This run uses the ASAP7 PDK with modified .lib files. The gates' delay, capacitance and power values were changed, so the results differ from those of the original ASAP7. The other PDK files (.lef, .gds, wire RC) are unchanged.

## src/rtl/mem_access_stage_pkg.sv

```systemverilog
// ============================================================================
// Module   : mem_access_stage_pkg
// Brief    : Shared encodings and helpers for the MEM access stage.
// Revision : 1.0 - initial release
// ============================================================================
`default_nettype none

package mem_access_stage_pkg;

    typedef enum logic [1:0] {
        ST_IDLE = 2'd0,
        ST_REQ  = 2'd1,
        ST_RESP = 2'd2,
        ST_DONE = 2'd3
    } state_e;

    localparam logic       MEM_WIDTH_WORD = 1'b0;
    localparam logic       MEM_WIDTH_BYTE = 1'b1;
    localparam logic       MEM_READ       = 1'b0;
    localparam logic       MEM_WRITE      = 1'b1;
    localparam logic [3:0] STRB_ALL       = 4'b1111;

    function automatic logic [31:0] byte_extend(input logic [7:0] b, input logic sext);
        return sext ? {{24{b[7]}}, b} : {24'd0, b};
    endfunction

endpackage

`default_nettype wire

```

## src/rtl/mem_byte_formatter.sv

```systemverilog
// ============================================================================
// Module   : mem_byte_formatter
// Brief    : Store strobe/data replication and load lane select + extension.
// Revision : 1.0 - initial release
// ============================================================================
`default_nettype none

module mem_byte_formatter
    import mem_access_stage_pkg::*;
(
    input  logic [1:0]  offset_i,
    input  logic        width_i,
    input  logic        sign_extend_i,
    input  logic [31:0] store_data_i,
    input  logic [31:0] load_raw_i,
    output logic [3:0]  wstrb_o,
    output logic [31:0] wdata_o,
    output logic [31:0] load_data_o
);

    logic [7:0] lane;

    always_comb begin
        lane = load_raw_i[7:0];
        case (offset_i)
            2'd0: lane = load_raw_i[7:0];
            2'd1: lane = load_raw_i[15:8];
            2'd2: lane = load_raw_i[23:16];
            2'd3: lane = load_raw_i[31:24];
            default: lane = load_raw_i[7:0];
        endcase
    end

    // Byte stores replicate the byte on every lane; the strobe picks the real one.
    assign wstrb_o     = (width_i == MEM_WIDTH_BYTE) ? (4'b0001 << offset_i) : STRB_ALL;
    assign wdata_o     = (width_i == MEM_WIDTH_BYTE) ? {4{store_data_i[7:0]}} : store_data_i;
    assign load_data_o = (width_i == MEM_WIDTH_BYTE) ? byte_extend(lane, sign_extend_i) : load_raw_i;

endmodule

`default_nettype wire

```

## src/rtl/mem_access_stage.sv

```systemverilog
// ============================================================================
// Module   : mem_access_stage
// Brief    : Pipeline MEM stage driving a valid/ready data-memory port.
// Revision : 1.0 - initial release
// ============================================================================
`default_nettype none

module mem_access_stage
    import mem_access_stage_pkg::*;
#(
    parameter int ADDR_WIDTH      = 32,
    parameter int DATA_WIDTH      = 32,
    parameter int REG_ADDR_WIDTH  = 5,
    parameter int FREE_LIST_WIDTH = 3
)
(
    input  logic                       clk,
    input  logic                       rst_n,
    input  logic                       flush,
    input  logic [ADDR_WIDTH-1:0]      pc_in,
    input  logic [DATA_WIDTH-1:0]      inst_in,
    input  logic [DATA_WIDTH-1:0]      alu_res_in,
    input  logic                       mem_enable_in,
    input  logic                       mem_rw_in,
    input  logic                       mem_width_in,
    input  logic                       sign_extend_in,
    input  logic [DATA_WIDTH-1:0]      mem_write_in,
    input  logic                       wb_src_in,
    input  logic                       wb_reg_in,
    input  logic                       branch_in,
    input  logic [REG_ADDR_WIDTH-1:0]  virtual_write_addr_in,
    input  logic [REG_ADDR_WIDTH:0]    physical_write_addr_in,
    input  logic [FREE_LIST_WIDTH-1:0] active_list_index_in,
    output logic                       dmem_req_valid,
    input  logic                       dmem_req_ready,
    output logic                       dmem_req_we,
    output logic [ADDR_WIDTH-1:0]      dmem_addr,
    output logic [DATA_WIDTH-1:0]      dmem_wdata,
    output logic [3:0]                 dmem_wstrb,
    input  logic                       dmem_rvalid,
    input  logic [DATA_WIDTH-1:0]      dmem_rdata,
    output logic                       stall_req,
    output logic                       wb_valid,
    output logic [DATA_WIDTH-1:0]      wb_data,
    output logic                       align_exc,
    output logic [ADDR_WIDTH-1:0]      pc_out,
    output logic [DATA_WIDTH-1:0]      inst_out,
    output logic                       wb_reg_out,
    output logic                       branch_out,
    output logic [REG_ADDR_WIDTH-1:0]  virtual_write_addr_out,
    output logic [REG_ADDR_WIDTH:0]    physical_write_addr_out,
    output logic [FREE_LIST_WIDTH-1:0] active_list_index_out
);

    state_e                state_q;
    logic                  kill_q;
    logic [DATA_WIDTH-1:0] load_q;

    logic                  misaligned;
    logic                  is_load;
    logic                  issue;
    logic [31:0]           load_fmt;

    mem_byte_formatter u_fmt (
        .offset_i      (alu_res_in[1:0]),
        .width_i       (mem_width_in),
        .sign_extend_i (sign_extend_in),
        .store_data_i  (mem_write_in),
        .load_raw_i    (dmem_rdata),
        .wstrb_o       (dmem_wstrb),
        .wdata_o       (dmem_wdata),
        .load_data_o   (load_fmt)
    );

    assign misaligned = mem_enable_in && (mem_width_in == MEM_WIDTH_WORD) &&
                        (alu_res_in[1:0] != 2'b00);
    assign is_load    = (mem_rw_in == MEM_READ);
    assign issue      = (state_q == ST_IDLE) && mem_enable_in && !misaligned && !flush;

    always_ff @(posedge clk or negedge rst_n) begin
        if (!rst_n) begin
            state_q <= ST_IDLE;
            kill_q  <= 1'b0;
            load_q  <= '0;
        end else begin
            case (state_q)
                ST_IDLE: begin
                    if (issue) begin
                        if (dmem_req_ready) begin
                            state_q <= is_load ? ST_RESP : ST_DONE;
                        end else begin
                            state_q <= ST_REQ;
                        end
                    end
                end
                ST_REQ: begin
                    if (flush) begin
                        state_q <= ST_IDLE;
                    end else if (dmem_req_ready) begin
                        state_q <= is_load ? ST_RESP : ST_DONE;
                    end
                end
                ST_RESP: begin
                    // A flushed load still drains its response before retiring.
                    if (flush) begin
                        kill_q <= 1'b1;
                    end
                    if (dmem_rvalid) begin
                        load_q  <= load_fmt;
                        state_q <= ST_DONE;
                    end
                end
                ST_DONE: begin
                    state_q <= ST_IDLE;
                    kill_q  <= 1'b0;
                end
                default: state_q <= ST_IDLE;
            endcase
        end
    end

    // Handshake and writeback outputs are forced quiet while reset is held.
    always_comb begin
        dmem_req_valid = 1'b0;
        stall_req      = 1'b0;
        wb_valid       = 1'b0;
        align_exc      = 1'b0;
        wb_data        = alu_res_in;
        if (rst_n) begin
            case (state_q)
                ST_IDLE: begin
                    dmem_req_valid = issue;
                    stall_req      = issue;
                    align_exc      = misaligned && !flush;
                    wb_valid       = !flush && (!mem_enable_in || misaligned);
                end
                ST_REQ: begin
                    dmem_req_valid = !flush;
                    stall_req      = !flush;
                end
                ST_RESP: begin
                    stall_req = 1'b1;
                end
                ST_DONE: begin
                    wb_valid = !kill_q && !flush;
                    if (mem_enable_in && is_load && wb_src_in) begin
                        wb_data = load_q;
                    end
                end
                default: begin
                    stall_req = 1'b0;
                end
            endcase
        end
    end

    assign dmem_req_we             = mem_rw_in;
    assign dmem_addr               = {alu_res_in[ADDR_WIDTH-1:2], 2'b00};
    assign pc_out                  = pc_in;
    assign inst_out                = inst_in;
    assign wb_reg_out              = wb_reg_in && !align_exc;
    assign branch_out              = branch_in;
    assign virtual_write_addr_out  = virtual_write_addr_in;
    assign physical_write_addr_out = physical_write_addr_in;
    assign active_list_index_out   = active_list_index_in;

endmodule

`default_nettype wire
```

## config.mk

```make
export PLATFORM = asap7
export DESIGN_NAME = mem_access_stage
export DESIGN_NICKNAME = d
export VERILOG_FILES = /design/src/rtl/mem_access_stage_pkg.sv /design/src/rtl/mem_byte_formatter.sv /design/src/rtl/mem_access_stage.sv
export SDC_FILE = /design/constraint.sdc
export NUM_CORES = 1
export LEC_CHECK = 0
export CAP_MARGIN = 10
export CORE_AREA = 1 1 11.7 11.9
export CORNER = TC
export DETAILED_ROUTE_END_ITERATION = 12
export DIE_AREA = 0 0 12.7 12.9
export DONT_BUFFER_PORTS = 1
export GPL_ROUTABILITY_DRIVEN = 0
export PLACE_DENSITY = 0.66
export SLEW_MARGIN = 20
export SYNTH_ARGS = -nofsm -noshare
export SYNTH_HDL_FRONTEND = slang
export SYNTH_HIERARCHICAL = 1
export SYNTH_MINIMUM_KEEP_SIZE = 0
export SYNTH_SLANG_ARGS = --single-unit
export TC_NLDM_LIB_FILES = /design/modified/asap7sc7p5t_AO_RVT_TT_nldm_211120.lib /design/modified/asap7sc7p5t_INVBUF_RVT_TT_nldm_220122.lib /design/modified/asap7sc7p5t_OA_RVT_TT_nldm_211120.lib /design/modified/asap7sc7p5t_SIMPLE_RVT_TT_nldm_211120.lib /design/modified/asap7sc7p5t_SEQ_RVT_TT_nldm_220123.lib
```

## constraint.sdc

```tcl
# times in ps, capacitances in fF
create_clock -name clk -period 760 [get_ports clk]
set_clock_uncertainty 10 [all_clocks]
set_input_delay 152 -clock clk [delete_from_list [all_inputs] [get_ports clk]]
set_output_delay 152 -clock clk [all_outputs]
set_load 2 [all_outputs]
```

## asap7_excerpts/config.mk

```make
# From asap7/config.mk (excerpt)
# The design's config.mk overrides what is set with ?=.
export DONT_USE_CELLS          = *x1p*_ASAP7* *xp*_ASAP7*
export DONT_USE_CELLS          += SDF* ICG*
export IO_PLACER_H             ?= M4
export IO_PLACER_V             ?= M5
export PLACE_DENSITY ?= 0.60
export MIN_ROUTING_LAYER       ?= M2
export MIN_CLK_ROUTING_LAYER   ?= M4
export MAX_ROUTING_LAYER       ?= M7
```

## asap7_excerpts/tech.lef

```lef
# From asap7/lef/asap7_tech_1x_201209.lef (excerpt)
LAYER M1
  TYPE ROUTING ;
  DIRECTION VERTICAL ;
  PITCH 0.036 ;
  WIDTH 0.018 ;
END M1
LAYER M2
  TYPE ROUTING ;
  DIRECTION HORIZONTAL ;
  WIDTH 0.018 ;
  PITCH 0.045 0.036 ;
END M2
LAYER M3
  TYPE ROUTING ;
  DIRECTION VERTICAL ;
  PITCH 0.036 ;
  WIDTH 0.018 ;
END M3
LAYER M4
  TYPE ROUTING ;
  DIRECTION HORIZONTAL ;
  PITCH 0.048 ;
  WIDTH 0.024 ;
END M4
LAYER M5
  TYPE ROUTING ;
  DIRECTION VERTICAL ;
  PITCH 0.048 ;
  WIDTH 0.024 ;
END M5
LAYER M6
  TYPE ROUTING ;
  DIRECTION HORIZONTAL ;
  PITCH 0.064 ;
  WIDTH 0.032 ;
END M6
LAYER M7
  TYPE ROUTING ;
  DIRECTION VERTICAL ;
  PITCH 0.064 ;
  WIDTH 0.032 ;
  TYPE ROUTING ;
  DIRECTION VERTICAL ;
END M7
# From asap7/lef/asap7sc7p5t_28_R_1x_220121a.lef (excerpt)
SITE asap7sc7p5t
  CLASS CORE ;
  SIZE 0.054 BY 0.270 ;
END asap7sc7p5t
```

## asap7_excerpts/setRC.tcl

```tcl
# From asap7/setRC.tcl (excerpt)
# Resistance in kohm and capacitance in fF, per um of wire. Final timing uses extracted values instead.
set_layer_rc -layer M2 -resistance 4.62311E-02 -capacitance 1.84542E-01
set_layer_rc -layer M3 -resistance 3.63251E-02 -capacitance 1.53955E-01
set_layer_rc -layer M4 -resistance 2.03083E-02 -capacitance 1.89434E-01
set_layer_rc -layer M5 -resistance 1.93005E-02 -capacitance 1.71593E-01
set_layer_rc -layer M6 -resistance 1.18619E-02 -capacitance 1.76146E-01
set_layer_rc -layer M7 -resistance 1.25311E-02 -capacitance 1.47030E-01
set_wire_rc -signal -resistance 3.23151E-02 -capacitance 1.73323E-01
set_wire_rc -clock -resistance 5.13971E-02 -capacitance 1.44549E-01
```

## asap7_excerpts/modified/cells.lib

```liberty
/* Modified .lib (not the original ASAP7 values) */
/* An excerpt, not the whole library; the values are the modified ones that the flow read. Cells:
   for some kinds of gate, the type with the most instances after synthesis of run 1. It also covers
   part of the worst setup path after layout of run 1. Delay tables are given for some arcs of that
   path, cut to the rows and columns near its slews and loads. The other tables are samples, cut to
   their first index points. Units and nominal conditions, the same in each file, are given once.
   Everything else is left out. */
/* /design/modified/asap7sc7p5t_AO_RVT_TT_nldm_211120.lib (modified) */
library (asap7sc7p5t_AO_RVT_TT_nldm_211120) {
  delay_model : table_lookup;
  capacitive_load_unit (1,ff);
  leakage_power_unit : "1pW";
  time_unit : "1ps";
  voltage_unit : "1V";
  nom_voltage : 0.7;
  lu_table_template (delay_template_7x7_x1) {
    variable_1 : input_net_transition;
    variable_2 : total_output_net_capacitance;
  }
  cell (AO21x1_ASAP7_75t_R) {
    area : 0.08748;
    leakage_power () {
      value : 144.386;
    }
    pin (Y) {
      direction : output;
      function : "(A1 * A2) + (B)";
    }
    pin (A1) {
      direction : input;
      capacitance : 0.45594;
      rise_capacitance : 0.45594;
      fall_capacitance : 0.448933;
    }
    pin (A2) {
      direction : input;
      capacitance : 0.467416;
      rise_capacitance : 0.467416;
      fall_capacitance : 0.46708;
    }
    pin (B) {
      direction : input;
      capacitance : 0.468004;
      rise_capacitance : 0.462898;
      fall_capacitance : 0.468004;
    }
  }
  cell (AO21x2_ASAP7_75t_R) {
    area : 0.10206;
    pin (Y) {
      direction : output;
      function : "(A1 * A2) + (B)";
      timing () {
        related_pin : "A2";
        timing_sense : positive_unate;
        timing_type : combinational;
        cell_fall (delay_template_7x7_x1) {
          index_1 ("40, 80");
          index_2 ("1.44, 2.88");
          values ( \
            "25.8028, 28.4225", \
            "32.3745, 35.1798" \
          );
        }
      }
    }
    pin (A1) {
      direction : input;
      capacitance : 0.456198;
      rise_capacitance : 0.456198;
      fall_capacitance : 0.449988;
    }
    pin (A2) {
      direction : input;
      capacitance : 0.468876;
      rise_capacitance : 0.468876;
      fall_capacitance : 0.468546;
    }
    pin (B) {
      direction : input;
      capacitance : 0.469406;
      rise_capacitance : 0.463469;
      fall_capacitance : 0.469406;
    }
  }
}
/* /design/modified/asap7sc7p5t_INVBUF_RVT_TT_nldm_220122.lib (modified) */
library (asap7sc7p5t_INVBUF_RVT_TT_nldm_211120) {
  lu_table_template (delay_template_7x7_x1) {
    variable_1 : input_net_transition;
    variable_2 : total_output_net_capacitance;
  }
  power_lut_template (power_template_7x7_x1) {
    variable_1 : input_transition_time;
    variable_2 : total_output_net_capacitance;
  }
  cell (BUFx2_ASAP7_75t_R) {
    area : 0.0729;
    leakage_power () {
      value : 193.725;
    }
    pin (Y) {
      direction : output;
      function : "A";
      internal_power () {
        related_pin : "A";
        rise_power (power_template_7x7_x1) {
          index_1 ("5, 10, 20");
          index_2 ("1.44, 2.88");
          values ( \
            "0.265903, 0.278619", \
            "0.260326, 0.271987", \
            "0.248718, 0.256162" \
          );
        }
      }
    }
    pin (A) {
      direction : input;
      capacitance : 0.566336;
      rise_capacitance : 0.566336;
      fall_capacitance : 0.566284;
    }
  }
  cell (BUFx6f_ASAP7_75t_R) {
    area : 0.1458;
    pin (Y) {
      direction : output;
      function : "A";
      timing () {
        related_pin : "A";
        timing_sense : positive_unate;
        timing_type : combinational;
        cell_fall (delay_template_7x7_x1) {
          index_1 ("10, 20");
          index_2 ("46.08, 92.16");
          values ( \
            "38.0596, 60.3403", \
            "41.1469, 63.3846" \
          );
        }
      }
    }
    pin (A) {
      direction : input;
      capacitance : 1.27504;
      rise_capacitance : 1.27379;
      fall_capacitance : 1.27504;
    }
  }
  cell (INVx1_ASAP7_75t_R) {
    area : 0.04374;
    leakage_power () {
      value : 63.4369;
    }
    pin (Y) {
      direction : output;
      function : "!A";
      timing () {
        related_pin : "A";
        timing_sense : negative_unate;
        timing_type : combinational;
        cell_rise (delay_template_7x7_x1) {
          index_1 ("5, 10");
          index_2 ("0.72, 1.44, 2.88");
          values ( \
            "3.72986, 5.31428, 8.41077", \
            "4.69765, 6.27259, 9.34897" \
          );
        }
      }
    }
    pin (A) {
      direction : input;
      capacitance : 0.483544;
      rise_capacitance : 0.483544;
      fall_capacitance : 0.483325;
    }
  }
}
/* /design/modified/asap7sc7p5t_OA_RVT_TT_nldm_211120.lib (modified) */
library (asap7sc7p5t_OA_RVT_TT_nldm_211120) {
  lu_table_template (delay_template_7x7_x1) {
    variable_1 : input_net_transition;
    variable_2 : total_output_net_capacitance;
  }
  cell (OA21x2_ASAP7_75t_R) {
    area : 0.10206;
    leakage_power () {
      value : 215.165;
    }
    pin (Y) {
      direction : output;
      function : "(A1 * B) + (A2 * B)";
      timing () {
        related_pin : "A1";
        timing_sense : positive_unate;
        timing_type : combinational;
        cell_rise (delay_template_7x7_x1) {
          index_1 ("5, 10");
          index_2 ("1.44, 2.88, 5.76");
          values ( \
            "11.3588, 13.3449, 16.7919", \
            "12.1779, 14.1625, 17.6053" \
          );
        }
      }
    }
    pin (A1) {
      direction : input;
      capacitance : 0.4382;
      rise_capacitance : 0.432245;
      fall_capacitance : 0.4382;
    }
    pin (A2) {
      direction : input;
      capacitance : 0.462064;
      rise_capacitance : 0.4613;
      fall_capacitance : 0.462064;
    }
    pin (B) {
      direction : input;
      capacitance : 0.452397;
      rise_capacitance : 0.452397;
      fall_capacitance : 0.446438;
    }
  }
}
/* /design/modified/asap7sc7p5t_SIMPLE_RVT_TT_nldm_211120.lib (modified) */
library (asap7sc7p5t_SIMPLE_RVT_TT_nldm_211120) {
  lu_table_template (delay_template_7x7_x1) {
    variable_1 : input_net_transition;
    variable_2 : total_output_net_capacitance;
  }
  power_lut_template (power_template_7x7_x1) {
    variable_1 : input_transition_time;
    variable_2 : total_output_net_capacitance;
  }
  cell (AND2x2_ASAP7_75t_R) {
    area : 0.08748;
    leakage_power () {
      value : 226.177;
    }
    pin (Y) {
      direction : output;
      function : "(A * B)";
      timing () {
        related_pin : "A";
        timing_sense : positive_unate;
        timing_type : combinational;
        cell_rise (delay_template_7x7_x1) {
          index_1 ("5, 10, 20");
          index_2 ("1.44, 2.88");
          values ( \
            "12.3616, 14.6411", \
            "13.1322, 15.4048", \
            "14.6008, 16.8694" \
          );
        }
      }
    }
    pin (A) {
      direction : input;
      capacitance : 0.401161;
      rise_capacitance : 0.401161;
      fall_capacitance : 0.390185;
    }
    pin (B) {
      direction : input;
      capacitance : 0.436847;
      rise_capacitance : 0.436601;
      fall_capacitance : 0.436847;
    }
  }
  cell (NAND2x1_ASAP7_75t_R) {
    area : 0.08748;
    leakage_power () {
      value : 144.152;
    }
    pin (Y) {
      direction : output;
      function : "(!A) + (!B)";
      timing () {
        related_pin : "A";
        timing_sense : negative_unate;
        timing_type : combinational;
        cell_fall (delay_template_7x7_x1) {
          index_1 ("10, 20, 40");
          index_2 ("0.72, 1.44");
          values ( \
            "4.84678, 6.01733", \
            "5.85018, 7.2275", \
            "7.27232, 8.97001" \
          );
        }
      }
    }
    pin (A) {
      direction : input;
      capacitance : 0.871361;
      rise_capacitance : 0.871361;
      fall_capacitance : 0.839494;
    }
    pin (B) {
      direction : input;
      capacitance : 0.871491;
      rise_capacitance : 0.870182;
      fall_capacitance : 0.871491;
    }
  }
  cell (NOR2x1_ASAP7_75t_R) {
    area : 0.08748;
    leakage_power () {
      value : 167.408;
    }
    pin (Y) {
      direction : output;
      function : "(!A * !B)";
      timing () {
        related_pin : "A";
        timing_sense : negative_unate;
        timing_type : combinational;
        cell_rise (delay_template_7x7_x1) {
          index_1 ("5, 10, 20");
          index_2 ("0.72, 1.44, 2.88");
          values ( \
            "7.40693, 9.64603, 14.0571", \
            "8.60691, 10.8637, 15.2977", \
            "10.5121, 13.0233, 17.4811" \
          );
        }
      }
      internal_power () {
        related_pin : "B";
        rise_power (power_template_7x7_x1) {
          index_1 ("5, 10");
          index_2 ("0.72, 1.44");
          values ( \
            "0.294224, 0.299991", \
            "0.284896, 0.293769" \
          );
        }
      }
    }
    pin (A) {
      direction : input;
      capacitance : 0.921251;
      rise_capacitance : 0.886644;
      fall_capacitance : 0.921251;
    }
    pin (B) {
      direction : input;
      capacitance : 0.935806;
      rise_capacitance : 0.935806;
      fall_capacitance : 0.933533;
    }
  }
  cell (OR4x1_ASAP7_75t_R) {
    area : 0.10206;
    pin (Y) {
      direction : output;
      function : "(A) + (B) + (C) + (D)";
      timing () {
        related_pin : "D";
        timing_sense : positive_unate;
        timing_type : combinational;
        cell_fall (delay_template_7x7_x1) {
          index_1 ("5, 10, 20");
          index_2 ("0.72, 1.44");
          values ( \
            "35.9405, 39.9299", \
            "36.9309, 40.9079", \
            "38.758, 42.7555" \
          );
        }
      }
    }
    pin (A) {
      direction : input;
      capacitance : 0.51271;
      rise_capacitance : 0.51271;
      fall_capacitance : 0.509548;
    }
    pin (B) {
      direction : input;
      capacitance : 0.474595;
      rise_capacitance : 0.465324;
      fall_capacitance : 0.474595;
    }
    pin (C) {
      direction : input;
      capacitance : 0.471088;
      rise_capacitance : 0.461845;
      fall_capacitance : 0.471088;
    }
    pin (D) {
      direction : input;
      capacitance : 0.48782;
      rise_capacitance : 0.477121;
      fall_capacitance : 0.48782;
    }
  }
  cell (OR5x1_ASAP7_75t_R) {
    area : 0.11664;
    leakage_power () {
      value : 112.928;
    }
    pin (Y) {
      direction : output;
      function : "(A) + (B) + (C) + (D) + (E)";
    }
    pin (A) {
      direction : input;
      capacitance : 0.444328;
      rise_capacitance : 0.444328;
      fall_capacitance : 0.443155;
    }
    pin (B) {
      direction : input;
      capacitance : 0.403914;
      rise_capacitance : 0.394014;
      fall_capacitance : 0.403914;
    }
    pin (C) {
      direction : input;
      capacitance : 0.402485;
      rise_capacitance : 0.392302;
      fall_capacitance : 0.402485;
    }
    pin (D) {
      direction : input;
      capacitance : 0.403027;
      rise_capacitance : 0.393055;
      fall_capacitance : 0.403027;
    }
    pin (E) {
      direction : input;
      capacitance : 0.435112;
      rise_capacitance : 0.424418;
      fall_capacitance : 0.435112;
    }
  }
  cell (TIEHIx1_ASAP7_75t_R) {
    area : 0.04374;
    leakage_power () {
      value : 1.66598;
    }
    pin (H) {
      direction : output;
      function : "1";
    }
  }
}
/* /design/modified/asap7sc7p5t_SEQ_RVT_TT_nldm_220123.lib (modified) */
library (asap7sc7p5t_SEQ_RVT_TT_nldm_220123) {
  lu_table_template (delay_template_7x7) {
    variable_1 : input_net_transition;
    variable_2 : total_output_net_capacitance;
  }
  power_lut_template (passive_power_template_7x1) {
    variable_1 : input_transition_time;
  }
  cell (DFFASRHQNx1_ASAP7_75t_R) {
    area : 0.37908;
    leakage_power () {
      value : 608.851;
    }
    pin (QN) {
      direction : output;
      function : "IQN";
      timing () {
        related_pin : "CLK";
        timing_sense : non_unate;
        timing_type : rising_edge;
        cell_rise (delay_template_7x7) {
          index_1 ("5, 10");
          index_2 ("0.72, 1.44");
          values ( \
            "51.286, 56.4726", \
            "53.0107, 58.1956" \
          );
        }
      }
    }
    pin (CLK) {
      direction : input;
      capacitance : 0.36569;
      rise_capacitance : 0.36569;
      fall_capacitance : 0.364266;
      internal_power () {
        when : "(!D * !RESETN * !SETN * !QN)";
        rise_power (passive_power_template_7x1) {
          index_1 ("5, 10, 20");
          values ( \
            "0.395181, 0.39088, 0.383657" \
          );
        }
      }
    }
    pin (D) {
      direction : input;
      capacitance : 0.443726;
      rise_capacitance : 0.443726;
      fall_capacitance : 0.441416;
    }
    pin (RESETN) {
      direction : input;
      capacitance : 0.584434;
      rise_capacitance : 0.584434;
      fall_capacitance : 0.582486;
    }
    pin (SETN) {
      direction : input;
      capacitance : 0.852766;
      rise_capacitance : 0.85102;
      fall_capacitance : 0.852766;
    }
    ff (IQN,IQNN) {
      clear : "!SETN";
      clocked_on : "CLK";
      next_state : "!D";
      preset : "!RESETN";
    }
  }
}
```

The following results are with the modified .lib, not the original.
Cells and area after synthesis of run 1, for the excerpt's cell types
{"lib_cell": "BUFx2", "count": 140, "area_um2": 10.206}
{"lib_cell": "NOR2x1", "count": 68, "area_um2": 5.949}
{"lib_cell": "AO21x1", "count": 67, "area_um2": 5.861}
{"lib_cell": "DFFASRHQNx1", "count": 35, "area_um2": 13.268}
{"lib_cell": "AO21x2", "count": 30, "area_um2": 3.062}
{"lib_cell": "INVx1", "count": 22, "area_um2": 0.962}
{"lib_cell": "NAND2x1", "count": 16, "area_um2": 1.400}
{"lib_cell": "AND2x2", "count": 15, "area_um2": 1.312}
{"lib_cell": "BUFx6f", "count": 7, "area_um2": 1.021}
{"lib_cell": "OA21x2", "count": 3, "area_um2": 0.306}
{"lib_cell": "OR5x1", "count": 1, "area_um2": 0.117}
{"lib_cell": "OR4x1", "count": 1, "area_um2": 0.102}
{"lib_cell": "TIEHIx1", "count": 1, "area_um2": 0.044}
{"lib_cell": "types not in the excerpt (12)", "count": 52, "area_um2": 7.173}
{"lib_cell": "all cells", "count": 458, "area_um2": 50.782}

Cell delays on the worst setup path of the routed design of run 1
With extracted wires. A load is pins plus wire; the timer also models wire resistance, so a delay can differ from the table's value at that load.
{"block": "layout_path_start", "kind": "input port to output port", "input_arrival_ps": 152.0}
{"lib_cell": "NAND2x1", "arc": "A to Y", "edge_in_out": "rise to fall", "input_wire_delay_ps": 3.3, "input_slew_ps": 10.4, "output_load_fF": 1.05, "cell_delay_ps": 5.4}
{"lib_cell": "OR4x1", "arc": "D to Y", "edge_in_out": "fall to fall", "input_wire_delay_ps": 0.1, "input_slew_ps": 5.6, "output_load_fF": 1.31, "cell_delay_ps": 39.3}
{"lib_cell": "BUFx6f", "arc": "A to Y", "edge_in_out": "fall to fall", "input_wire_delay_ps": 0.1, "input_slew_ps": 18.0, "output_load_fF": 50.92, "cell_delay_ps": 35.1}
{"lib_cell": "AO21x2", "arc": "A2 to Y", "edge_in_out": "fall to fall", "input_wire_delay_ps": 14.8, "input_slew_ps": 76.9, "output_load_fF": 2.24, "cell_delay_ps": 33.3}
{"block": "layout_path_end", "arrival_ps": 283.5, "required_ps": 598.0, "setup_slack_ps": 314.5}

The following results are with the modified .lib, not the original.
==> flow_summary.toml, run 1 <==
[status]
outcome = "completed"

[cts]
cts_num_sinks = 35
hold_buffers = 0
clk_path_buf_depth = 2
numCtsBuffers = 5
cts_setup_buffers = 0
clk_latency_ps = 47
cts-resized-gates = 0
ctsHtreeMaxLevel = 2
clockRootBuffer = "BUFx4"
path_clk_slew_ps = 17
cts_tree = "done"

[global_routing]
grt_pass1_wl_um = 1690
grt_pass1_vias = 3207
grt_max_degree = 66
grt-ovfl-total = 0
grt.total_usage_pct = 8.16

[placement]
dp_cells = 425
port_buffers = 0
dpl.hpwl_um = 932

[yosys]
synth_common_cells = "BUFx2 (140), NOR2x1 (68), AO21x1 (67)"
syn_area_um2 = 50.8
synth_area_leaders = "DFFASRHQNx1 (26%), BUFx2 (20%), NOR2x1 (12%), AO21x1 (12%), AO22x2 (6.0%)"
yosysTopAreaCellShare_pct = 26.1
yosys_warnings = 33
yosysMostFrequentCell = "BUFx2"
post_synth_num_cell_types = 25
synthArstFlopShare_pct = 100
yosysSeqAreaShare_pct = 26.1
synth-main-ff-cell = "DFFASRHQNx1"
avgSynthCellArea_um2 = 0.111
yosysTopAreaCell = "DFFASRHQNx1"
syn_inst = 458
synth_seq_cells = 35

[floorplanning]
rows = 40
io_pins = 371
floorplan.initialDensity_pct = 44.2
die_y_um = 12.9
die_x_um = 12.7
fp.coreArea_um2 = 115
die_area_um2 = 164

[timing]
slew_headroom_pct = 41.5
period_share_pct = 58.6
fmaxAchievable_mhz = 2240
final_max_slew_viol_count = 0
finalSetupViolations = 0
hold_slack_ps = 47.8
fin_crit_ps = 446
rsz0062_at_grt = "false"
finalSetupTns_ps = 0
finalHoldViolations = 0
worst_slew_pin_slew_ps = 187

[route]
dr.pass1.iters = 3
avgRoutedWirePerCell_um = 2.73
postRouteAntennaNets = 0
dr_total_vias = 3377
drt_iter0_markers = 89
vias_per_cell = 7.80
drc = 0
drt_wl_total_um = 1180

[hold_path]
min_path_type = "flop to flop"
hold_path.startpoint = "kill_q$_DFFE_PN0P_"

[worst_setup_path]
reg2reg_slack_ps = 503
crit_type = "input pin to primary output"
cp_data_arrival_time_ps = 284
worstSetupStartpoint = "rst_n"
path_max_fanout = 64
reg2reg_from = "state_q[1]$_DFFE_PN0P_"
end_kind = "primary output"
critical_path_required_ps = 598
startpoint_type = "input pin"

[final_layout]
nFillCells = 608
fin_nets = 538
fin_cells = 433
area_growth_pct = -14.2
drive_gt1_share_pct = 22.7
multi_input_area_um2 = 24.4
diodes = 0
regArea_um2 = 13.3

[power]
ir_worst_vdd_mv = 2.15
leakage_nw = 41.2
powerDensity_nw_per_um2 = 6230

[job]
drv_cap = 0
report_power, final:
group	internal, W	switching (W)	leakage (nW)	total (W)
Sequential	0.000124	0.0000208	12.2	0.000144
Combinational	0.0000533	0.0000360	27.9	0.0000893
Clock	0.0000225	0.0000151	1.10	0.0000377
metal layers:
layer | track usage [%] | wire length, um
M2 | 13.7 | 353
M3 | 14.2 | 462
M4 | 8.03 | 234
M5 | 4.11 | 117
M6 | 1.47 | 14
M7 | 0 | 0
cells by family (layout without fill, tap and decap cells):
logic type,count (synthesis),after routing,synth area share [%]
buffers and inverters,173,33,25.7
AND/OR/NAND/NOR,106,106,18.5
other,2,37,0.172
AO/OA/AOI/OAI,142,142,29.5
flip-flops,35,35,26.1
layout by cell type (no fill, tap or decap), types with 2 or more instances in the layout:
master / netlist / routed
AO22x2: 21 / 21
DFFASRHQNx1: 35 / 35
AO21x2: 30 / 30
INVx1: 22 / 24
TIELOx1: 1 / 2
AND3x1: 3 / 3
OA21x2: 3 / 3
BUFx4: 0 / 5
NOR2x1: 68 / 68
AO22x1: 4 / 4
AND2x2: 15 / 15
TIEHIx1: 1 / 35
AO21x1: 67 / 67
AO32x1: 8 / 8
AOI22x1: 7 / 7
NAND2x1: 16 / 16
flip-flops by register name, indices dropped and copies added, names as in the netlist:
register,count
state_q,2
load_q,32
kill_q,1
metrics by stage:
stage / cell area [um^2] / utilization (%) / power, W / setup WS [ps]
2_1_floorplan: 52.3 / - / 0.000255 / 338
3_3_place_gp: 42.9 / 37.3 / 0.000234 / 320
3_5_place_dp: 42.9 / 37.3 / 0.000235 / 318
4_1_cts: 43.6 / 37.9 / 0.000273 / 318
5_1_grt: 43.6 / 37.9 / 0.000280 / 306
6_report: 43.6 / 37.9 / 0.000271 / 314
layout make-up:
cell class	count	area share [%]
multi-input cells	248	56.0
tie cells	37	3.71
flip-flops and latches	35	30.4
clock inverters	2	0.201
well taps	80	5.35
inverters	23	2.34
clock buffers	6	1.44
repair buffers	2	0.535
path summary, 6_finish.rpt:
check | depth (start not counted) | end
worst max-delay path | 4 | wb_data[24]
worst min-delay path | 2 | kill_q$_DFFE_PN0P_
worst max register to register | 4 | load_q[6]$_DFFE_PN0P_
worst min register to register | 2 | kill_q$_DFFE_PN0P_
max in group asynchronous | 0 | load_q[27]$_DFFE_PN0P_
min in group asynchronous | 0 | load_q[13]$_DFFE_PN0P_
worst max-delay path: stages:
cell and delay [ps]:
NAND2x1 5, OR4x1 39, BUFx6f 35, AO21x2 33
Note: power is estimated with default switching activity, not from simulation.
==> run 2: changes to the inputs <==
--- a/config.mk
+++ b/config.mk
@@ -5,14 +5,15 @@
 export SDC_FILE = /design/constraint.sdc
 export NUM_CORES = 1
 export LEC_CHECK = 0
+export ABC_AREA = 1
 export CAP_MARGIN = 10
-export CORE_AREA = 1 1 11.7 11.9
+export CORE_AREA = 1 1 9.7 14.2
 export CORNER = TC
 export DETAILED_ROUTE_END_ITERATION = 12
-export DIE_AREA = 0 0 12.7 12.9
+export DIE_AREA = 0 0 10.7 15.2
 export DONT_BUFFER_PORTS = 1
 export GPL_ROUTABILITY_DRIVEN = 0
-export PLACE_DENSITY = 0.66
+export PLACE_DENSITY = 0.74
 export SLEW_MARGIN = 20
 export SYNTH_ARGS = -nofsm -noshare
 export SYNTH_HDL_FRONTEND = slang
==> constraint.sdc (replaced) <==
# times in ps, capacitances in fF
create_clock -name clk -period 360 [get_ports clk]
set_clock_uncertainty 10 [all_clocks]
set_input_delay 72 -clock clk [delete_from_list [all_inputs] [get_ports clk]]
set_output_delay 72 -clock clk [all_outputs]
set_load 2 [all_outputs]
The following results are with the modified .lib, not the original.
==> run 2 against run 1 <==
  * Core utilization is 6.8 points higher
  * Sequential share of layout area is 4.0 points lower
  * Clock power is 140% higher
  * Sequential power is 150% higher
  * Worst setup slack worse by 300 ps
  * Synthesized area is 10% higher
  * Routed wire length is 11% higher
  * Design area is 15% higher
  * Critical path type is now flop to primary output
  * Largest cell class unchanged
  * Highest routed layer unchanged
==> flow_summary.toml, run 2 <==
[timing]
final_max_slew_viol_count = 0
period_share_pct = 95.2
slew_headroom_pct = 54.6
rsz0062_at_grt = "false"
fin_crit_ps = 343
finalHoldViolations = 0
finalSetupTns_ps = 0
hold_slack_ps = 10.3
finalSetupViolations = 0
fmaxAchievable_mhz = 2920
worst_slew_pin_slew_ps = 145

[worst_setup_path]
rr_endpoint = "load_q[13]$_DFFE_PN0P_"
crit_chain = "NOR2x2 > NAND2x1 > INVx2 > NAND2x2 > BUFx6f > NAND2x1 > OAI21x1"
critical_path_required_ps = 278
reg2regPathDepth = 5
reg2reg_slack_ps = 133
startpoint_type = "flop"
path_max_fanout = 28
worst_path_max_delay_cell = "DFFASRHQNx1"
end_kind = "primary output"
reg2reg_from = "state_q[1]$_DFFE_PN0P_"
crit_path_max_incr_delay_ps = 83
crit_type = "flop to primary output"
cp_data_arrival_time_ps = 261
cp_common_cell = "NAND2x1"

[cts]
clockRootBuffer = "BUFx4"
clk_latency_ps = 46
path_clk_slew_ps = 16
cts_num_sinks = 35
cts-resized-gates = 0
cts_tree = "done"
ctsHtreeMaxLevel = 2
numCtsBuffers = 5
clk_path_buf_depth = 2
cts_setup_buffers = 0

[route]
postRouteAntennaNets = 0
dr_total_vias = 3611
drt_wl_total_um = 1310
drc = 0
dr.pass1.iters = 3
drt_iter0_markers = 52
vias_per_cell = 6.93
avgRoutedWirePerCell_um = 2.51

[yosys]
yosysMostFrequentCell = "BUFx2"
synth_common_cells = "BUFx2 (126), NAND2x1 (115), OAI21x1 (80)"
synthArstFlopShare_pct = 100
synth_seq_cells = 35
yosys_warnings = 33
avgSynthCellArea_um2 = 0.107
yosysSeqAreaShare_pct = 23.7
syn_inst = 523
yosysTopAreaCell = "DFFASRHQNx1"
yosysTopAreaCellShare_pct = 23.7
post_synth_num_cell_types = 20
synth_area_leaders = "DFFASRHQNx1 (24%), NAND2x1 (18%), OAI21x1 (17%), BUFx2 (16%), OA21x2 (5.8%)"
synth-main-ff-cell = "DFFASRHQNx1"
syn_area_um2 = 56.0

[power]
leakage_nw = 45.4
ir_worst_vdd_mv = 3.02
fin_total_pwr_w = 0.000691
powerDensity_nw_per_um2 = 13800

[global_routing]
grt_max_degree = 65
grt.total_usage_pct = 9.73
grt_pass1_wl_um = 1920
grt-ovfl-total = 0
grt_pass1_vias = 3626

[placement]
dpl.hpwl_um = 1090
place_area_um2 = 49.2
port_buffers = 0

[hold_path]
whs_endpoint = "state_q[1]$_DFFE_PN0P_"
min_path_type = "input pin to flop"
hold_path.startpoint = "dmem_req_ready"
min_delay_path_depth = 2

[final_layout]
fin_nets = 610
diodes = 0
largest_register_ffs = 32
final_common_cell = "NAND2x1"
largest-register = "load_q"
drive_gt1_share_pct = 12.7
final_core_util_pct = 44.7
reg.largest.list = "load_q: 32 flops, state_q: 2 flops, kill_q: 1 flops"
finalInstanceArea_um2 = 50.1
mostFrequentLayoutCells = "NAND2x1 (115), OAI21x1 (80), INVx1 (59)"
area_growth_pct = -10.6

[floorplanning]
die_x_um = 10.7
rows = 48
fp.coreArea_um2 = 112
io_pins = 371
floorplan.initialDensity_pct = 50.0
die_y_um = 15.2
die_area_um2 = 163

[job]
drv_cap = 0

[status]
outcome = "completed"
-- run 2: changes by cell type after synthesis, moves of 8 or more --
cell and change:
AO21x1 -41, INVx1 +36, AO22x2 -21, BUFx2 -14, OA21x2 +29, OAI22x1 +14
AO21x2 -30, OAI21x1 +79, AND2x2 -15, NAND2x1 +99, NOR2x1 -66, AO32x1 -8
-- run 2: where the power goes --
group / internal (W) / switching, W
Sequential: 0.000304 / 0.0000506
Combinational: 0.000131 / 0.000117
Clock: 0.0000577 / 0.0000313
Total: 0.000492 / 0.000199
-- run 2: worst max-delay path by stage --
stage	from	endpoint	cells past startpoint
final	state_q[0]$_DFFE_PN0P_	wb_data[10]	7
after global routing	state_q[0]$_DFFE_PN0P_	wb_data[10]	7
after CTS	state_q[0]$_DFFE_PN0P_	wb_data[11]	7
after detailed placement	state_q[0]$_DFFE_PN0P_	wb_data[11]	7
after global placement	state_q[0]$_DFFE_PN0P_	wb_data[8]	7
after floorplan	state_q[0]$_DFFE_PN0P_	wb_data[0]	7
-- run 2: metal layers --
metal	GRT usage, %	vias to the layer above	routed length [um]
M1	-	1294	-
M2	15.0	1739	352
M3	18.9	321	591
M4	5.94	223	184
M5	7.89	34	174
M6	0.730	0	7
M7	0	-	0
-- run 2: per-stage QoR --
| stage | worst slack [ps] | cells |
|---|---|---|
| 4_1_cts | 17.9 | 521 |
| 5_1_grt | 5.13 | 521 |
| 3_3_place_gp | 77.7 | 512 |
| 2_1_floorplan | 120 | 558 |
| 6_report | 17.1 | 521 |
| 3_5_place_dp | 71.7 | 512 |
-- run 2: area by class of cell --
class | count | area, um^2
clock buffers | 7 | 0.744
clock inverters | 1 | 0.0437
fillers | 635 | 61.9
inverters | 64 | 2.89
multi-input cells | 278 | 28.4
flip-flops and latches | 35 | 13.3
well taps | 96 | 2.80
tie cells | 37 | 1.62
repair buffers | 3 | 0.306
-- run 2: cells by family (layout without fill, tap and decap cells) --
kind of cell | count (synthesis) | after routing | share of synthesized area (%)
other | 2 | 37 | 0.156
DFF | 35 | 35 | 23.7
AOI/OAI and AO/OA | 153 | 153 | 30.4
and+or+nand+nor | 125 | 125 | 20.3
buffers and inverters | 208 | 75 | 25.4
-- run 2: what timing repair did --
| item | 4_1_cts | 5_1_grt |
|---|---|---|
| hold buffers | 1 | 0 |
| endpoints found under the setup margin | 0 | 0 |
| endpoints found under the hold margin | 35 | 0 |
-- run 2: worst max-delay path, delay by kind of cell (launching register included) --
kind / cells / cell delay, ps
flip-flops: 1 / 83
AND/OR/NAND/NOR: 4 / 71
buffers and inverters: 2 / 41
AO/OA/AOI/OAI: 1 / 6
==> run 3: changes to the inputs <==
--- a/config.mk
+++ b/config.mk
@@ -5,15 +5,14 @@
 export SDC_FILE = /design/constraint.sdc
 export NUM_CORES = 1
 export LEC_CHECK = 0
-export ABC_AREA = 1
 export CAP_MARGIN = 10
-export CORE_AREA = 1 1 9.7 14.2
+export CORE_AREA = 1 1 11.7 11.9
 export CORNER = TC
 export DETAILED_ROUTE_END_ITERATION = 12
-export DIE_AREA = 0 0 10.7 15.2
+export DIE_AREA = 0 0 12.7 12.9
 export DONT_BUFFER_PORTS = 1
 export GPL_ROUTABILITY_DRIVEN = 0
-export PLACE_DENSITY = 0.74
+export PLACE_DENSITY = 0.68
 export SLEW_MARGIN = 20
 export SYNTH_ARGS = -nofsm -noshare
 export SYNTH_HDL_FRONTEND = slang
The following results are with the modified .lib, not the original.
==> run 3 against run 2 <==
  * Worst setup slack got worse by 3.1 ps
  * Global-route usage decreased by 1.6 points
  * Largest cell class unchanged
  * Fmax shrank 0.91%
  * Combinational power fell by 20%
==> flow_summary.toml, run 3 (synthesized netlist as in run 1, its figures left out) <==
[power]
fin_total_pwr_w = 0.000591
ir_worst_vdd_mv = 3.85
powerDensity_nw_per_um2 = 13400
leakage_nw = 42.2

[global_routing]
grt_pass1_vias = 3067
grt_max_degree = 66
grt_pass1_wl_um = 1690
grt.total_usage_pct = 8.14
grt-ovfl-total = 0

[timing]
fin_crit_ps = 346
final_max_slew_viol_count = 0
rsz0062_at_grt = "false"
slew_headroom_pct = 44.1
fmaxAchievable_mhz = 2890
finalSetupTns_ps = 0
worst_slew_pin_slew_ps = 179
hold_slack_ps = 15.1
finalHoldViolations = 0
finalSetupViolations = 0
setup_ws_ps = 14.0
period_share_pct = 96.1

[worst_setup_path]
end_kind = "primary output"
path_max_fanout = 64
startpoint_type = "flop"
crit_path_max_incr_delay_ps = 62
critical_path_required_ps = 278
worst_path_max_delay_cell = "DFFASRHQNx1"
crit_type = "flop to primary output"
crit_chain = "OR2x2 > OR4x1 > BUFx6f > AO21x2"
cp_data_arrival_time_ps = 264

[final_layout]
largest-register = "load_q"
largest_register_ffs = 32
diodes = 0
nFillCells = 597
fin_cells = 437
area_growth_pct = -13.2
reg.largest.list = "load_q: 32 flops, state_q: 2 flops, kill_q: 1 flops"
drive_gt1_share_pct = 24.1
fin_nets = 542
mostFrequentLayoutCells = "NOR2x1 (68), AO21x1 (67), DFFASRHQNx1 (35), TIEHIx1 (35), AO21x2 (30)"
final_common_cell = "NOR2x1"

[floorplanning]
fp.coreArea_um2 = 115
die_area_um2 = 164
die_x_um = 12.7
rows = 40
floorplan.initialDensity_pct = 44.2
die_y_um = 12.9
io_pins = 371

[placement]
place_ws_ps = 49.5
dp_cells = 426
dpl.hpwl_um = 934
port_buffers = 0

[cts]
cts-resized-gates = 0
ctsHtreeMaxLevel = 2
clockRootBuffer = "BUFx4"
clk_path_buf_depth = 2
cts_num_sinks = 35
path_clk_slew_ps = 17
numCtsBuffers = 5
cts_tree = "done"
clk_latency_ps = 47

[route]
dr_total_vias = 3283
drc = 0
vias_per_cell = 7.51
postRouteAntennaNets = 0
drt_wl_total_um = 1180
dr.pass1.iters = 4
drt_iter0_markers = 83
avgRoutedWirePerCell_um = 2.71

[status]
outcome = "completed"

[job]
drv_cap = 0

[hold_path]
min_path_type = "input pin to flop"
==> run 3: area by class of cell <==
| type | instances | area [um^2] | share of cell area [%] |
|---|---|---|---|
| Clock inverter | 1 | 0.0729 | 0.165 |
| Timing Repair Buffer | 6 | 0.627 | 1.42 |
| Sequential cell | 35 | 13.3 | 30.1 |
| Tie cell | 37 | 1.62 | 3.67 |
| Inverter | 23 | 1.02 | 2.32 |
| Multi-Input combinational cell | 248 | 24.4 | 55.3 |
| Clock buffer | 7 | 0.744 | 1.69 |
| Tap cell | 80 | 2.33 | 5.29 |
==> run 3: report_power, final <==
group / internal, W / switching, W / total, W
clock: 0.0000571 / 0.0000353 / 0.0000924
sequential: 0.000261 / 0.0000394 / 0.000300
combinational: 0.000118 / 0.0000806 / 0.000199
==> run 3: path summary, 6_finish.rpt <==
path	from	to	slack (ps)	depth (start not counted)
worst max-delay path	state_q[0]$_DFFE_PN0P_	wb_data[24]	14	4
worst min-delay path	dmem_req_ready	state_q[1]$_DFFE_PN0P_	15	1
min in group asynchronous	rst_n	load_q[20]$_DFFE_PN0P_	29	1
worst max register to register	state_q[1]$_DFFE_PN0P_	load_q[1]$_DFFE_PN0P_	108	5
max in group asynchronous	rst_n	load_q[1]$_DFFE_PN0P_	285	1
worst min register to register	kill_q$_DFFE_PN0P_	kill_q$_DFFE_PN0P_	48	2
==> run 3: worst max-delay path, delay by kind of cell (launching register included) <==
kind | cells | cell delay [ps]
AOI/OAI and AO/OA | 1 | 34
buffers and inverters | 1 | 34
DFF | 1 | 62
and+or+nand+nor | 2 | 66
==> run 3: repair_timing <==
| item | CTS | global route |
|---|---|---|
| setup buffers | 2 | 0 |
| setup endpoints to repair | 13 | 0 |
| hold buffers | 1 | 0 |
| endpoints found under the hold margin | 35 | 0 |
==> run 3: per-stage QoR <==
stage	util (%)	cell area [um^2]
6_report	38.4	44.1
5_1_grt	38.4	44.1
4_1_cts	38.4	44.1
3_5_place_dp	37.4	43.0
3_3_place_gp	37.4	43.0
2_1_floorplan	-	52.3
==> run 3: routing by layer <==
metal | part of all wire (%) | wire length (um) | track usage, %
M2 | 31 | 370 | 15.1
M3 | 37 | 442 | 13.1
M4 | 20 | 240 | 7.98
M5 | 10 | 124 | 4.44
M6 | 0.51 | 6 | 0.604
M7 | 0 | 0 | 0
